===== config.mk =====
export PLATFORM = asap7
export DESIGN_NAME = operand_fetch
export DESIGN_NICKNAME = d
export VERILOG_FILES = /design/src/rtl/operand_fetch.sv
export SDC_FILE = /design/constraint.sdc
export NUM_CORES = 1
export LEC_CHECK = 0
export BUFFER_PORTS_ARGS = -buffer_cell BUFx3_ASAP7_75t_R
export CORE_ASPECT_RATIO = 1.4
export CORE_MARGIN = 2
export CORE_UTILIZATION = 40
export CORNER = BC
export CTS_CLUSTER_DIAMETER = 20
export DETAILED_ROUTE_END_ITERATION = 8
export PLACE_DENSITY = 0.76
export SYNTH_ARGS = -nofsm -noshare
export SYNTH_HDL_FRONTEND = slang
export SYNTH_SLANG_ARGS = --single-unit

===== constraint.sdc =====
# times in ps, capacitances in fF
create_clock -name clk -period 225 [get_ports clk]
set_clock_uncertainty 15 [all_clocks]
set_input_delay 33.75 -clock clk [delete_from_list [all_inputs] [get_ports clk]]
set_output_delay 33.75 -clock clk [all_outputs]
set_load 1 [all_outputs]

===== src/rtl/operand_fetch.sv =====
// ---------------------------------------------------------------------------
// operand_fetch
//
// Fetch stage in front of the 16-bit ALU. It accepts a decoded operation from
// the decoder and reads its register operands one byte at a time over the
// 8-bit external register-memory bus, because the register file is off-chip.
// It then presents the assembled operands and the ALU function with a
// valid/ready handshake.
//
// Parameters
//   ADDR_W       register address width; the memory byte address is
//                ADDR_W+1 bits wide ({reg_addr, byte_sel}, byte_sel 0 = low).
//
// Ports
//   clk          single clock, rising edge
//   rst          synchronous, active-high reset
//   req_valid    decoder offers an operation
//   req_ready    stage can accept (high only in IDLE)
//   req_func     ALU function: 00 ADD, 01 NAND, 10 PASS1, 11 EQ
//   req_addr1    register address of operand1
//   req_addr2    register address of operand2
//   req_imm_sel  operand2 comes from req_imm instead of memory
//   req_imm      16-bit immediate
//   mem_rd       read request, held until mem_ack
//   mem_addr     byte address of the current read
//   mem_rdata    read data, valid while mem_ack is high
//   mem_ack      completes the current read in the same cycle
//   out_valid    operands are ready for the ALU
//   out_ready    ALU/writeback consumes the operands
//   alu_func     latched ALU function
//   operand1     assembled operand1
//   operand2     assembled operand2
//
// Build option
//   OPFETCH_FWD_EN  when defined, a register-register operation whose two
//                   addresses are equal skips the second fetch and reuses
//                   the freshly assembled operand1 as operand2.
// ---------------------------------------------------------------------------
module operand_fetch #(
    parameter int ADDR_W = 8
) (
    input  logic              clk,
    input  logic              rst,
    // decoder side
    input  logic              req_valid,
    output logic              req_ready,
    input  logic [1:0]        req_func,
    input  logic [ADDR_W-1:0] req_addr1,
    input  logic [ADDR_W-1:0] req_addr2,
    input  logic              req_imm_sel,
    input  logic [15:0]       req_imm,
    // external register-memory bus
    output logic              mem_rd,
    output logic [ADDR_W:0]   mem_addr,
    input  logic [7:0]        mem_rdata,
    input  logic              mem_ack,
    // ALU side
    output logic              out_valid,
    input  logic              out_ready,
    output logic [1:0]        alu_func,
    output logic [15:0]       operand1,
    output logic [15:0]       operand2
);

    localparam logic [1:0] FUNC_PASS1 = 2'b10;

    typedef enum logic [2:0] {
        IDLE   = 3'd0,
        RD1_LO = 3'd1,
        RD1_HI = 3'd2,
        RD2_LO = 3'd3,
        RD2_HI = 3'd4,
        OUT    = 3'd5
    } state_t;

    state_t              state_reg,   state_next;
    logic [1:0]          func_reg,    func_next;
    logic [ADDR_W-1:0]   addr1_reg,   addr1_next;
    logic [ADDR_W-1:0]   addr2_reg,   addr2_next;
    logic                imm_sel_reg, imm_sel_next;
    logic [15:0]         imm_reg,     imm_next;
    logic [15:0]         op1_reg,     op1_next;
    logic [15:0]         op2_reg,     op2_next;

    // Second fetch may be skipped when operand2 is already known after the
    // high byte of operand1 arrives.
    logic                skip_rd2;
    logic                fwd_hit;

    // -----------------------------------------------------------------------
    // State and datapath registers
    // -----------------------------------------------------------------------
    always_ff @(posedge clk) begin
        if (rst) begin
            state_reg   <= IDLE;
            func_reg    <= 2'b00;
            addr1_reg   <= '0;
            addr2_reg   <= '0;
            imm_sel_reg <= 1'b0;
            imm_reg     <= 16'h0000;
            op1_reg     <= 16'h0000;
            op2_reg     <= 16'h0000;
        end else begin
            state_reg   <= state_next;
            func_reg    <= func_next;
            addr1_reg   <= addr1_next;
            addr2_reg   <= addr2_next;
            imm_sel_reg <= imm_sel_next;
            imm_reg     <= imm_next;
            op1_reg     <= op1_next;
            op2_reg     <= op2_next;
        end
    end

    // -----------------------------------------------------------------------
    // Forwarding decision (only meaningful with the build option)
    // -----------------------------------------------------------------------
`ifdef OPFETCH_FWD_EN
    assign fwd_hit = (addr2_reg == addr1_reg);
`else
    assign fwd_hit = 1'b0;
`endif

    // The immediate wins over the PASS1 skip and over forwarding.
    assign skip_rd2 = imm_sel_reg || (func_reg == FUNC_PASS1) || fwd_hit;

    // -----------------------------------------------------------------------
    // Next-state and datapath update
    // -----------------------------------------------------------------------
    always_comb begin
        state_next   = state_reg;
        func_next    = func_reg;
        addr1_next   = addr1_reg;
        addr2_next   = addr2_reg;
        imm_sel_next = imm_sel_reg;
        imm_next     = imm_reg;
        op1_next     = op1_reg;
        op2_next     = op2_reg;

        case (state_reg)
            IDLE: begin
                if (req_valid) begin
                    func_next    = req_func;
                    addr1_next   = req_addr1;
                    addr2_next   = req_addr2;
                    imm_sel_next = req_imm_sel;
                    imm_next     = req_imm;
                    state_next   = RD1_LO;
                end
            end

            RD1_LO: begin
                if (mem_ack) begin
                    op1_next[7:0] = mem_rdata;
                    state_next    = RD1_HI;
                end
            end

            RD1_HI: begin
                if (mem_ack) begin
                    op1_next[15:8] = mem_rdata;
                    if (imm_sel_reg) begin
                        op2_next   = imm_reg;
                        state_next = OUT;
                    end else if (func_reg == FUNC_PASS1) begin
                        op2_next   = 16'h0000;
                        state_next = OUT;
                    end else if (skip_rd2) begin
                        // Forwarded: operand2 is operand1 as completed on
                        // this very edge, so build it from the live byte.
                        op2_next   = {mem_rdata, op1_reg[7:0]};
                        state_next = OUT;
                    end else begin
                        state_next = RD2_LO;
                    end
                end
            end

            RD2_LO: begin
                if (mem_ack) begin
                    op2_next[7:0] = mem_rdata;
                    state_next    = RD2_HI;
                end
            end

            RD2_HI: begin
                if (mem_ack) begin
                    op2_next[15:8] = mem_rdata;
                    state_next     = OUT;
                end
            end

            OUT: begin
                if (out_ready) begin
                    state_next = IDLE;
                end
            end

            default: begin
                state_next = IDLE;
            end
        endcase
    end

    // -----------------------------------------------------------------------
    // Moore output decode
    // -----------------------------------------------------------------------
    always_comb begin
        req_ready = 1'b0;
        mem_rd    = 1'b0;
        mem_addr  = '0;
        out_valid = 1'b0;

        case (state_reg)
            IDLE:   req_ready = 1'b1;
            RD1_LO: begin
                mem_rd   = 1'b1;
                mem_addr = {addr1_reg, 1'b0};
            end
            RD1_HI: begin
                mem_rd   = 1'b1;
                mem_addr = {addr1_reg, 1'b1};
            end
            RD2_LO: begin
                mem_rd   = 1'b1;
                mem_addr = {addr2_reg, 1'b0};
            end
            RD2_HI: begin
                mem_rd   = 1'b1;
                mem_addr = {addr2_reg, 1'b1};
            end
            OUT:    out_valid = 1'b1;
            default: begin
                req_ready = 1'b0;
            end
        endcase
    end

    assign alu_func = func_reg;
    assign operand1 = op1_reg;
    assign operand2 = op2_reg;

endmodule


## After elaboration in Yosys (flattened, before gate mapping)

Index checks and enable logic that the tools add are counted.
Widths: inputs -> output; s select.

- Bits in registers: 70
- Input bits: 48
- Output and inout port bits: 46
- Word-level logic and storage cells: 55

- Equal/unequal tests: 13
- Multiplexer cells: 21
- Reductions and logical operators: 11

Operator list:

| kind | number |
|---|---|
| $mux 16 | 4 |
| $pmux 9 s4 | 1 |
| $pmux 8 s2 | 2 |
| $mux 3 | 9 |
| $pmux 3 s6 | 1 |
| $ne 2x2->1 const B | 6 |
| $mux 8 | 1 |
| $reduce_and 4->1 | 2 |
| $eq 3x2->1 const B | 2 |
| $eq 3x3->1 const B | 2 |
| $reduce_and 2->1 | 3 |
| $reduce_and 6->1 | 1 |
| $ne 4x4->1 const B | 1 |
| $reduce_bool 2->1 | 2 |
| $reduce_or 4->1 | 1 |
| $eq 3x1->1 const B | 1 |
| $logic_not 3->1 | 1 |
| $mux 1 | 3 |
| $eq 2x2->1 const B | 1 |
| $logic_or 1x1->1 | 1 |

## Logic depth before layout (Yosys ltp)

Gate-level depths: netlist of the first run.

- Word-level depth: 7
- Depth in mapped cells: 6
- Depth with buffers taken out: 4

## Least setup slack after synthesis of the first run

No wires, ideal clock.

- Path type: flip-flop to output port
- Start point: reg state_reg[1]
- End point: out mem_addr[1]
- Arrival: 145.4 ps
- Data required time: 176.2 ps
- Path slack: 30.8 ps
- Stages on the path, launching flop included: 6
- Buffers on the path: 2
- Cell sequence: DFFHQNx1 > BUFx6f > OR3x2 > OA21x2 > BUFx6f > OAI22x1

- Word-level cells in the longest chain between the ends: 2
- Elaborated cells between the ends (all ways): 5
- Those cells by class: eq/ne (4); mux (1)

Ends and longest elaborated chain:

| what | line | source |
|---|---|---|
| start: declaration | 76 | `state_t state_reg, state_next;` |
| start signal: assignment | 104 | `state_reg <= state_next;` |
| $eq 3x3->1 (tied with other cells) | 214 | `case (state_reg)` |
| $pmux 9 s4 (*) | 214 |  |
| end: declaration | 54 | `output logic [ADDR_W:0] mem_addr,` |

Every way passes the cells marked *; elsewhere a longest branch is shown, timed or not.

## Worst setup path in the final report of the first run

- Start point: reg state_reg[1]
- End point: out mem_addr[2]

Same word-level chain as after synthesis.

==> out/summary.txt, run 1 <==
Hold Slack = 2.69 ps
Final setup viols = 10
Mapped Nets = 420
Area Growth Syn to Fin = 30.1%
DR pass1 iterations = 5
GRT Overall Usage = 6.44%
fin. max-slew vios = 0
Die Span X = 13.4 µm
IO Pins = 94
number of synthesized register bits = 70
RSZ-0062 raised after global routing = true
Syn Inst Count = 372
Final Cycle Share = 106%
commonest cells after routing, fill and taps aside = 103 x BUFx3, 68 x DFFHQNx1, 53 x INVx1, 53 x OA211x2, 49 x BUFx2
Clock transition at path regs = 16 ps
initial core utilization = 41.2%
slowest CP cell = DFFHQNx1
clock latency at the later pin of the worst-skew pair = 46 ps
CP Cell Sequence = BUFx4f > NAND2x1 > OA21x2 > OAI22x1 > BUFx3
DRC viols = 0
die height = 17.2 µm
vias per cell = 6.62
fraction of layout cells with a size suffix above 1 = 53.0%
Post-DRT Antenna Nets = 0
remaining global-route overflow = 0
# fillers = 615
global placer's final weighted congestion = 0.574
type of origin of the critical path = flip-flop
DRT Wirelength = 1240 µm
Wirelength per Cell = 2.02 µm
Rel. slew slack = 78.8%
library cells used by synthesis = 32
first-pass GRT wire length = 1950 µm
clk root buf = BUFx4
Clock Sink Count = 70
setup ws final = -12.8 ps
CP endpoint kind = output pin
post-synthesis sequential area ratio = 40.9%
flip-flop and latch area = 20.4 µm²
P per Cell Area = 26,300 nW/µm²
Max H-tree Level = 3
Post-Syn Area = 49.8 µm²
Final nets = 559
syn_area_per_cell = 0.134 µm²
Crit path max-delay family = compound AO/OA/AOI/OAI gates
CTS max path bufs = 2
Bufs and invs on worst path = 2
CP Class = reg -> out
pin count of the biggest net entering global routing = 63
max cap viols = 0
status = finished with violations
CTS Buf Count = 9
Iteration-0 DRC Markers = 122
ANT cells = 0
failing checks = setup timing
max incr delay on CP = 41 ps
IO Port Bufs = 93
Post-Place Worst Slack = 10.8 ps
Critical Path RT = 176 ps
CP arrival = 189 ps
number of global-route vias before repair = 3,850
Peak VDD IR = 0.00596 V
most frequent standard cell in the layout excluding fill and tap cells = BUFx3
Crit Path Max Fanout = 11
fmax = 4.21 GHz
final hold violation count = 0
Core Rows = 48
Final Critical Period = 238 ps
CORE AREA = 121 µm²
Via Count = 4,043
Min-Delay Path Class = in -> reg
CTS tree = done
multi-input logic area = 24.3 µm²
HPWL Detailed = 928 µm
die area = 231 µm²
Static Leakage = 41.3 nW
worst-margin pin slew = 67.8 ps
YS warnings = 1
==> cells by family (layout without fill, tap and decap cells) <==
family / Yosys count / count (layout) / share of synthesized area, %
AO/OA/AOI/OAI: 125 / 125 / 31.5
XOR/XNOR: 3 / 3 / 0.994
buffers and inverters: 85 / 228 / 10.3
flip-flops: 70 / 70 / 40.9
AND/OR/NAND/NOR: 89 / 89 / 16.3
==> metal layers <==
metal | vias to the layer above | GRT usage [%] | routed length, µm
M1 | 1586 | - | -
M7 | - | 0 | 0
M6 | 0 | 0 | 0
M2 | 2127 | 12.6 | 421
M4 | 58 | 3.54 | 151
M5 | 0 | 2.17 | 60
M3 | 272 | 13.0 | 602
==> power by group <==
group	total, mW	internal, mW	switching (mW)
clock	0.288	0.131	0.157
sequential	0.684	0.620	0.0636
combinational	0.733	0.379	0.354
==> synth_stat cells, drive strengths merged <==
cell type  count  share of area, %
AND3          13               2.3
XOR2           1              0.32
AO221         16               4.7
OA211         53                12
DFFHQN        70                41
OA21           8               1.6
AO33           1              0.29
BUF           27               5.0
OA221          8               3.7
NAND2         45               8.1
AO21          21               3.7
INV           58               5.3
AND2          11               2.0
OR4            2              0.41
NOR2           5              0.99
NOR3           1              0.32
AO211          1              0.47
AO32           8               1.9
XNOR2          2              0.67
OAI22          8               2.3
AOI211         1              0.35
OR2            8               1.4
OR3            4              0.73
==> worst reg2reg max path: stages, from the launching register on <==
cell      delay (ps)
DFFHQNx2          50
BUFx3             18
AND3x1            28
NAND2x2           21
BUFx6f            28
NAND2x1           14
OA211x2           21
==> worst paths after layout <==
| path | slack [ps] | depth (start not counted) | start | end |
|---|---|---|---|---|
| max | -13 | 5 | state_reg[1] | mem_addr[2] |
| min | 3 | 3 | req_imm[11] | imm_reg[11] |
| max reg2reg | 22 | 6 | state_reg[2] | addr2_reg[2] |
| min reg2reg | 30 | 2 | operand2[7] | operand2[7] |
==> per-stage QoR <==
step                instances  util, %  TNS (ps)  power (mW)  instance area (µm²)
floorplan                 372        -         0        1.25                 49.8
finish                    611     53.6      -101        1.71                 64.8
global placement          545     49.1         0        1.38                 59.4
CTS                       610     53.5     -99.7        1.71                 64.7
global route              611     53.6      -162        1.76                 64.8
detailed placement        545     49.1         0        1.39                 59.4
==> repair_timing <==
action / 4_1_cts / 5_1_grt
endpoints found under the setup margin: 11 / 11
setup buffers: 5 / 1
hold endpoints to repair: 52 / 0
gates cloned: 1 / 0
pin swaps: 1 / 1
resized for setup: 10 / 0
hold buffers: 44 / 0
==> layout make-up <==
type                    instances  share of cell area (%)
multi-input cells             217                    37.5
flip-flops and latches         70                    31.5
well taps                      96                    4.32
repair buffers                155                    20.4
inverters                      58                    4.09
clock inverters                 1                   0.112
clock buffers                  14                    2.05
Power figures use the tool's default switching activity.
==> run 2, diff against run 1 <==
- CORE_UTILIZATION: 40 -> 50
- PLACE_DENSITY: 0.76 -> 0.88
==> run 2 against run 1 <==
The run still ends with setup timing unresolved. Register-to-register slack lost 18 ps. Global-route usage grew 1.5 points. Wire length grew 5.9%. Sequential power is essentially flat. Clock power grew 65%. Worst setup slack lost 6.6 ps. Count of clock-buffer cells in the layout grew 1. Core utilization grew 16 points. Non-clock buffer count grew 20. Flip-flop and latch count is the same. Cell count grew 1.8%. Largest power group unchanged.
==> out/summary.txt, run 2 (synthesis gave the netlist of run 1 again) <==
status = finished with violations
failing checks = setup timing
Hold Slack = 2.05 ps (-0.638 ps)
M3 WL post-DR = 662 µm (+10%)
HPWL Detailed = 921 µm (-0.81%)
fmax = 4.09 GHz (-2.7%)
DRC viols = 0 (unchanged)
max cap viols = 0 (unchanged)
clock latency at the later pin of the worst-skew pair = 47 ps (about the same)
number of global-route vias before repair = 3,937 (+2.3%)
Final nets = 579 (+3.6%)
CORE AREA = 97.2 µm² (-20%)
Design Area, Final = 67.9 µm² (+4.7%)
first-pass GRT wire length = 1990 µm (+2.2%)
global placer's final weighted congestion = 0.564 (-1.7%)
Final Cycle Share = 109% (+2.9 points)
r2r worst-path depth = 9 (+3)
ANT cells = 0 (unchanged)
vias per cell = 6.87 (+3.8%)
IO Pins = 94 (unchanged)
CTS tree = done
Die Span X = 12.4 µm (-7.4%)
CP Cell Sequence = BUFx6f > XOR2x2 > NAND2x2 > OAI22x1 > BUFx3
Post-DRT Antenna Nets = 0 (unchanged)
Finished Layout Cells = 622 (+1.8%)
CTS max path bufs = 2 (unchanged)
DR pass1 iterations = 6 (+1)
total power = 1.96 mW (+15%)
DRT M2 WL = 408 µm (-3.1%)
type of origin of the critical path = flip-flop
Crit Path Max Fanout = 8 (-3)
worst-margin pin slew = 66.6 ps (-1.17 ps)
max incr delay on CP = 51 ps (+10 ps)
fraction of layout cells with a size suffix above 1 = 55.4% (+2.4 points)
CP Class = reg -> out
CP endpoint kind = output pin
Iteration-0 DRC Markers = 131 (+7.4%)
pin count of the biggest net entering global routing = 28 (-56%)
Core Rows = 43 (-10%)
# fillers = 451 (-27%)
placed cells = 538 (-1.3%)
fin. max-slew vios = 0 (unchanged)
Final Util = 69.9% (+16 points)
Area Growth Syn to Fin = 36.2%
Critical Path RT = 176 ps (about the same)
DRT Wirelength = 1310 µm (+5.9%)
Static Leakage = 45.1 nW (+9.2%)
Final setup viols = 12 (+2)
Min-Delay Path Class = in -> reg
Post-Place Worst Slack = 19.3 ps (+8.48 ps)
most frequent standard cell in the layout excluding fill and tap cells = BUFx3
remaining global-route overflow = 0 (unchanged)
slowest CP cell = DFFHQNx2
Wirelength per Cell = 2.10 µm (+4.0%)
Clock Sink Count = 70 (unchanged)
setup ws final = -19.4 ps (-6.64 ps)
CTS Buf Count = 9 (unchanged)
Clock transition at path regs = 17 ps (about the same)
RSZ-0062 raised after global routing = true
final hold violation count = 0 (unchanged)
Rel. slew slack = 79.2% (+0.37 points)
IO Port Bufs = 93 (unchanged)
commonest cells after routing, fill and taps aside = 108 x BUFx3, 68 x DFFHQNx1, 55 x BUFx2, 54 x INVx1, 53 x OA211x2
Max H-tree Level = 3 (unchanged)
GRT Overall Usage = 7.93% (+1.5 points)
Fin Setup TNS = -189 ps (-88.0 ps)
placed inst area = 59.2 µm² (-0.34%)
Via Count = 4,271 (+5.6%)
hold depth = 3 (unchanged)
initial core utilization = 51.3% (+10 points)
clk root buf = BUFx4
CP arrival = 196 ps (+7 ps)
die height = 15.8 µm (-8.1%)
WL M4 = 177 µm (+17%)
P per Cell Area = 28,900 nW/µm² (+9.7%)
Peak VDD IR = 0.0100 V (+68%)
die area = 197 µm² (-15%)
Final Critical Period = 244 ps (+6.64 ps)
run 2: cell types whose count changed in the layout (fill, tap and decap cells not counted), moves of 2 or more:
cell    delta
BUFx3      +5
BUFx12     +2
BUFx2      +6
INVx3      -2
BUFx24     +2
BUFx6f     +7
run 2: area by class of cell:
cell class                      instances  area [µm²]  area share, %
Timing Repair Buffer                  175        15.2           22.4
Sequential cell                        70        20.4           30.1
Clock buffer                           15        2.49           3.67
Multi-Input combinational cell        217        24.5           36.1
Inverter                               58        2.62           3.87
Tap cell                               86        2.51           3.69
Clock inverter                          1       0.102          0.150
run 2: path summary, 6_finish.rpt:
kind                                   start  slack [ps]            to
worst min-delay path            req_addr2[3]           2  addr2_reg[3]
worst min register to register   operand2[4]          29   operand2[4]
worst max register to register  state_reg[1]           4  operand2[10]
worst max-delay path            state_reg[1]         -19   mem_addr[3]
run 2: what timing repair did:
| item | in CTS | in global routing |
|---|---|---|
| hold buffers | 44 | 11 |
| hold endpoints to repair | 52 | 11 |
| endpoints found under the setup margin | 11 | 20 |
| pin swaps | 5 | 10 |
| gates resized for setup | 15 | 7 |
| setup buffers | 11 | 2 |
run 2: critical path, delay by kind of cell, from the launching register on:
kind | cells | cell delay [ps]
xor gates and xnor gates | 1 | 22
DFF | 1 | 51
AOI/OAI and AO/OA | 1 | 15
and+or+nand+nor | 1 | 22
buffers and inverters | 2 | 35
run 2: power by group:
group	total, mW	leakage (nW)	switching (mW)	internal [mW]
combinational	0.798	31.3	0.374	0.424
clock	0.475	2.31	0.178	0.297
sequential	0.685	11.5	0.0654	0.620
total	1.96	45.1	0.618	1.34
run 2: layer usage:
metal | GRT usage [%] | vias to the layer above | share of wire, %
M1 | - | 1627 | -
M2 | 14.6 | 2219 | 31
M3 | 16.7 | 365 | 51
M4 | 4.23 | 60 | 14
M5 | 3.15 | 0 | 4.6
M6 | 0 | 0 | 0
M7 | 0 | - | 0
==> run 3, diff against run 2 <==
- CELL_PAD_IN_SITES_DETAIL_PLACEMENT: unset -> 1
- CELL_PAD_IN_SITES_GLOBAL_PLACEMENT: unset -> 2
- CORE_UTILIZATION: 50 -> 35
- PLACE_DENSITY: 0.88 -> 0.94
==> run 3 against run 2 <==
The run still ends with setup timing unresolved. Maximum frequency increased by 0.44%. Largest power group unchanged. First-iteration DRC count increased by 1.5%. Worst hold slack improved by 0.20 ps. Clock power decreased by 8.4%. Sequential share of layout area increased by 0.50 points. Worst setup slack improved by 1.1 ps. Count of clock-buffer cells in the layout increased by 1. Largest cell class unchanged. Global-route usage decreased by 1.2 points. Via count decreased by 2.9%. Core utilization decreased by 21 points. Sequential power decreased by 0.7%.
==> out/summary.txt, run 3 (synthesis gave the netlist of run 1 again) <==
fmax = 4.11 GHz (+0.44%)
status = finished with violations
Critical Path RT = 176 ps (about the same)
DRC viols = 0 (unchanged)
CORE AREA = 138 µm² (+42%)
Die Span X = 14.1 µm (+13%)
pin count of the biggest net entering global routing = 52 (+86%)
CTS max path bufs = 2 (unchanged)
setup ws final = -18.4 ps (+1.08 ps)
HPWL Detailed = 1040 µm (+12%)
first-pass GRT wire length = 2150 µm (+8.0%)
fraction of layout cells with a size suffix above 1 = 54.1% (-1.3 points)
Post-DRT Antenna Nets = 0 (unchanged)
Final nets = 570 (-1.6%)
DR pass1 iterations = 3 (-3)
Final Util = 48.5% (-21 points)
RSZ-0062 raised after global routing = true
global placer's final weighted congestion = 0.588 (+4.2%)
clk root buf = BUFx4
Min-Delay Path Class = in -> reg
# fillers = 960 (+110%)
CP endpoint kind = output pin
vias per cell = 6.59 (-4.0%)
Final Critical Period = 243 ps (-1.08 ps)
final hold violation count = 0 (unchanged)
CP arrival = 195 ps (about the same)
max cap viols = 0 (unchanged)
GRT Overall Usage = 6.68% (-1.2 points)
Clock Sink Count = 70 (unchanged)
die area = 255 µm² (+30%)
worst-margin pin slew = 65.8 ps (-0.813 ps)
DRT Wirelength = 1430 µm (+9.2%)
Fin Setup TNS = -143 ps (+45.9 ps)
Area Growth Syn to Fin = 33.9%
Static Leakage = 42.7 nW (-5.2%)
IO Pins = 94 (unchanged)
Peak VDD IR = 0.00779 V (-22%)
total power = 1.89 mW (-3.7%)
Post-Place Worst Slack = 8.60 ps (-10.7 ps)
fin. max-slew vios = 0 (unchanged)
Clock transition at path regs = 18 ps (about the same)
Hold Slack = 2.26 ps (+0.202 ps)
commonest cells after routing, fill and taps aside = 104 x BUFx3, 69 x DFFHQNx1, 58 x BUFx2, 53 x INVx1, 53 x OA211x2
IO Port Bufs = 93 (unchanged)
CTS tree = done
Final Cycle Share = 108% (-0.48 points)
Wirelength per Cell = 2.27 µm (+8.0%)
clock latency at the later pin of the worst-skew pair = 47 ps (about the same)
remaining global-route overflow = 0 (unchanged)
Rel. slew slack = 79.4% (+0.25 points)
number of global-route vias before repair = 4,082 (+3.7%)
most frequent standard cell in the layout excluding fill and tap cells = BUFx3
Final setup viols = 10 (-2)
Via Count = 4,146 (-2.9%)
Crit Path Max Fanout = 8 (unchanged)
Finished Layout Cells = 629 (+1.1%)
Iteration-0 DRC Markers = 133 (+1.5%)
P per Cell Area = 28,300 nW/µm² (-2.1%)
CP Class = reg -> out
Max H-tree Level = 3 (unchanged)
initial core utilization = 36.2% (-15 points)
failing checks = setup timing
type of origin of the critical path = flip-flop
placed cells = 551 (+2.4%)
placed inst area = 59.5 µm² (+0.44%)
Design Area, Final = 66.7 µm² (-1.7%)
die height = 18.1 µm (+15%)
ANT cells = 0 (unchanged)
Core Rows = 51 (+19%)
CTS Buf Count = 9 (unchanged)
==> run 3: per-layer routing <==
metal  wire (µm)  vias up  global-route usage, %  share of wire [%]
M7             0        -                      0                  0
M6             0        0                      0                  0
M5            73        0                   2.76                5.1
M4           154       50                   3.53                 11
M3           736      244                   14.3                 52
M2           464     2242                   12.0                 32
M1             -     1610                      -                  -
==> run 3: power breakdown <==
part,internal (mW),switching [mW]
Combinational,0.398,0.373
Sequential,0.619,0.0602
Clock,0.265,0.169
Total,1.28,0.603
==> run 3: cell type report <==
type,instances,area [µm²],area share (%)
Sequential cell,70,20.4,30.6
Inverter,58,2.65,3.98
Timing Repair Buffer,166,14.0,21.0
Tap cell,102,2.97,4.46
Multi-Input combinational cell,217,24.3,36.5
Clock buffer,16,2.32,3.47
==> run 3: repair_timing <==
action | CTS | global route
setup buffers | 7 | 0
endpoints found under the setup margin | 12 | 11
hold buffers | 44 | 11
gates cloned | 1 | 0
gates resized for setup | 10 | 3
pin swaps | 1 | 0
endpoints found under the hold margin | 52 | 11
==> run 3: final timing paths <==
path / startpoint / end / slack (ps) / cells past startpoint
setup / recovery: state_reg[1] / mem_addr[5] / -18 / 5
hold / removal: req_addr2[1] / addr2_reg[1] / 2 / 3
setup reg to reg: state_reg[0] / operand1[13] / 12 / 7
hold reg to reg: operand2[4] / operand2[4] / 30 / 2
==> run 3: critical path: stages, from the launching register on <==
cell      delay (ps)
DFFHQNx1          43
BUFx3             19
OR3x2             25
OA21x2            24
OAI22x1           16
BUFx3             16
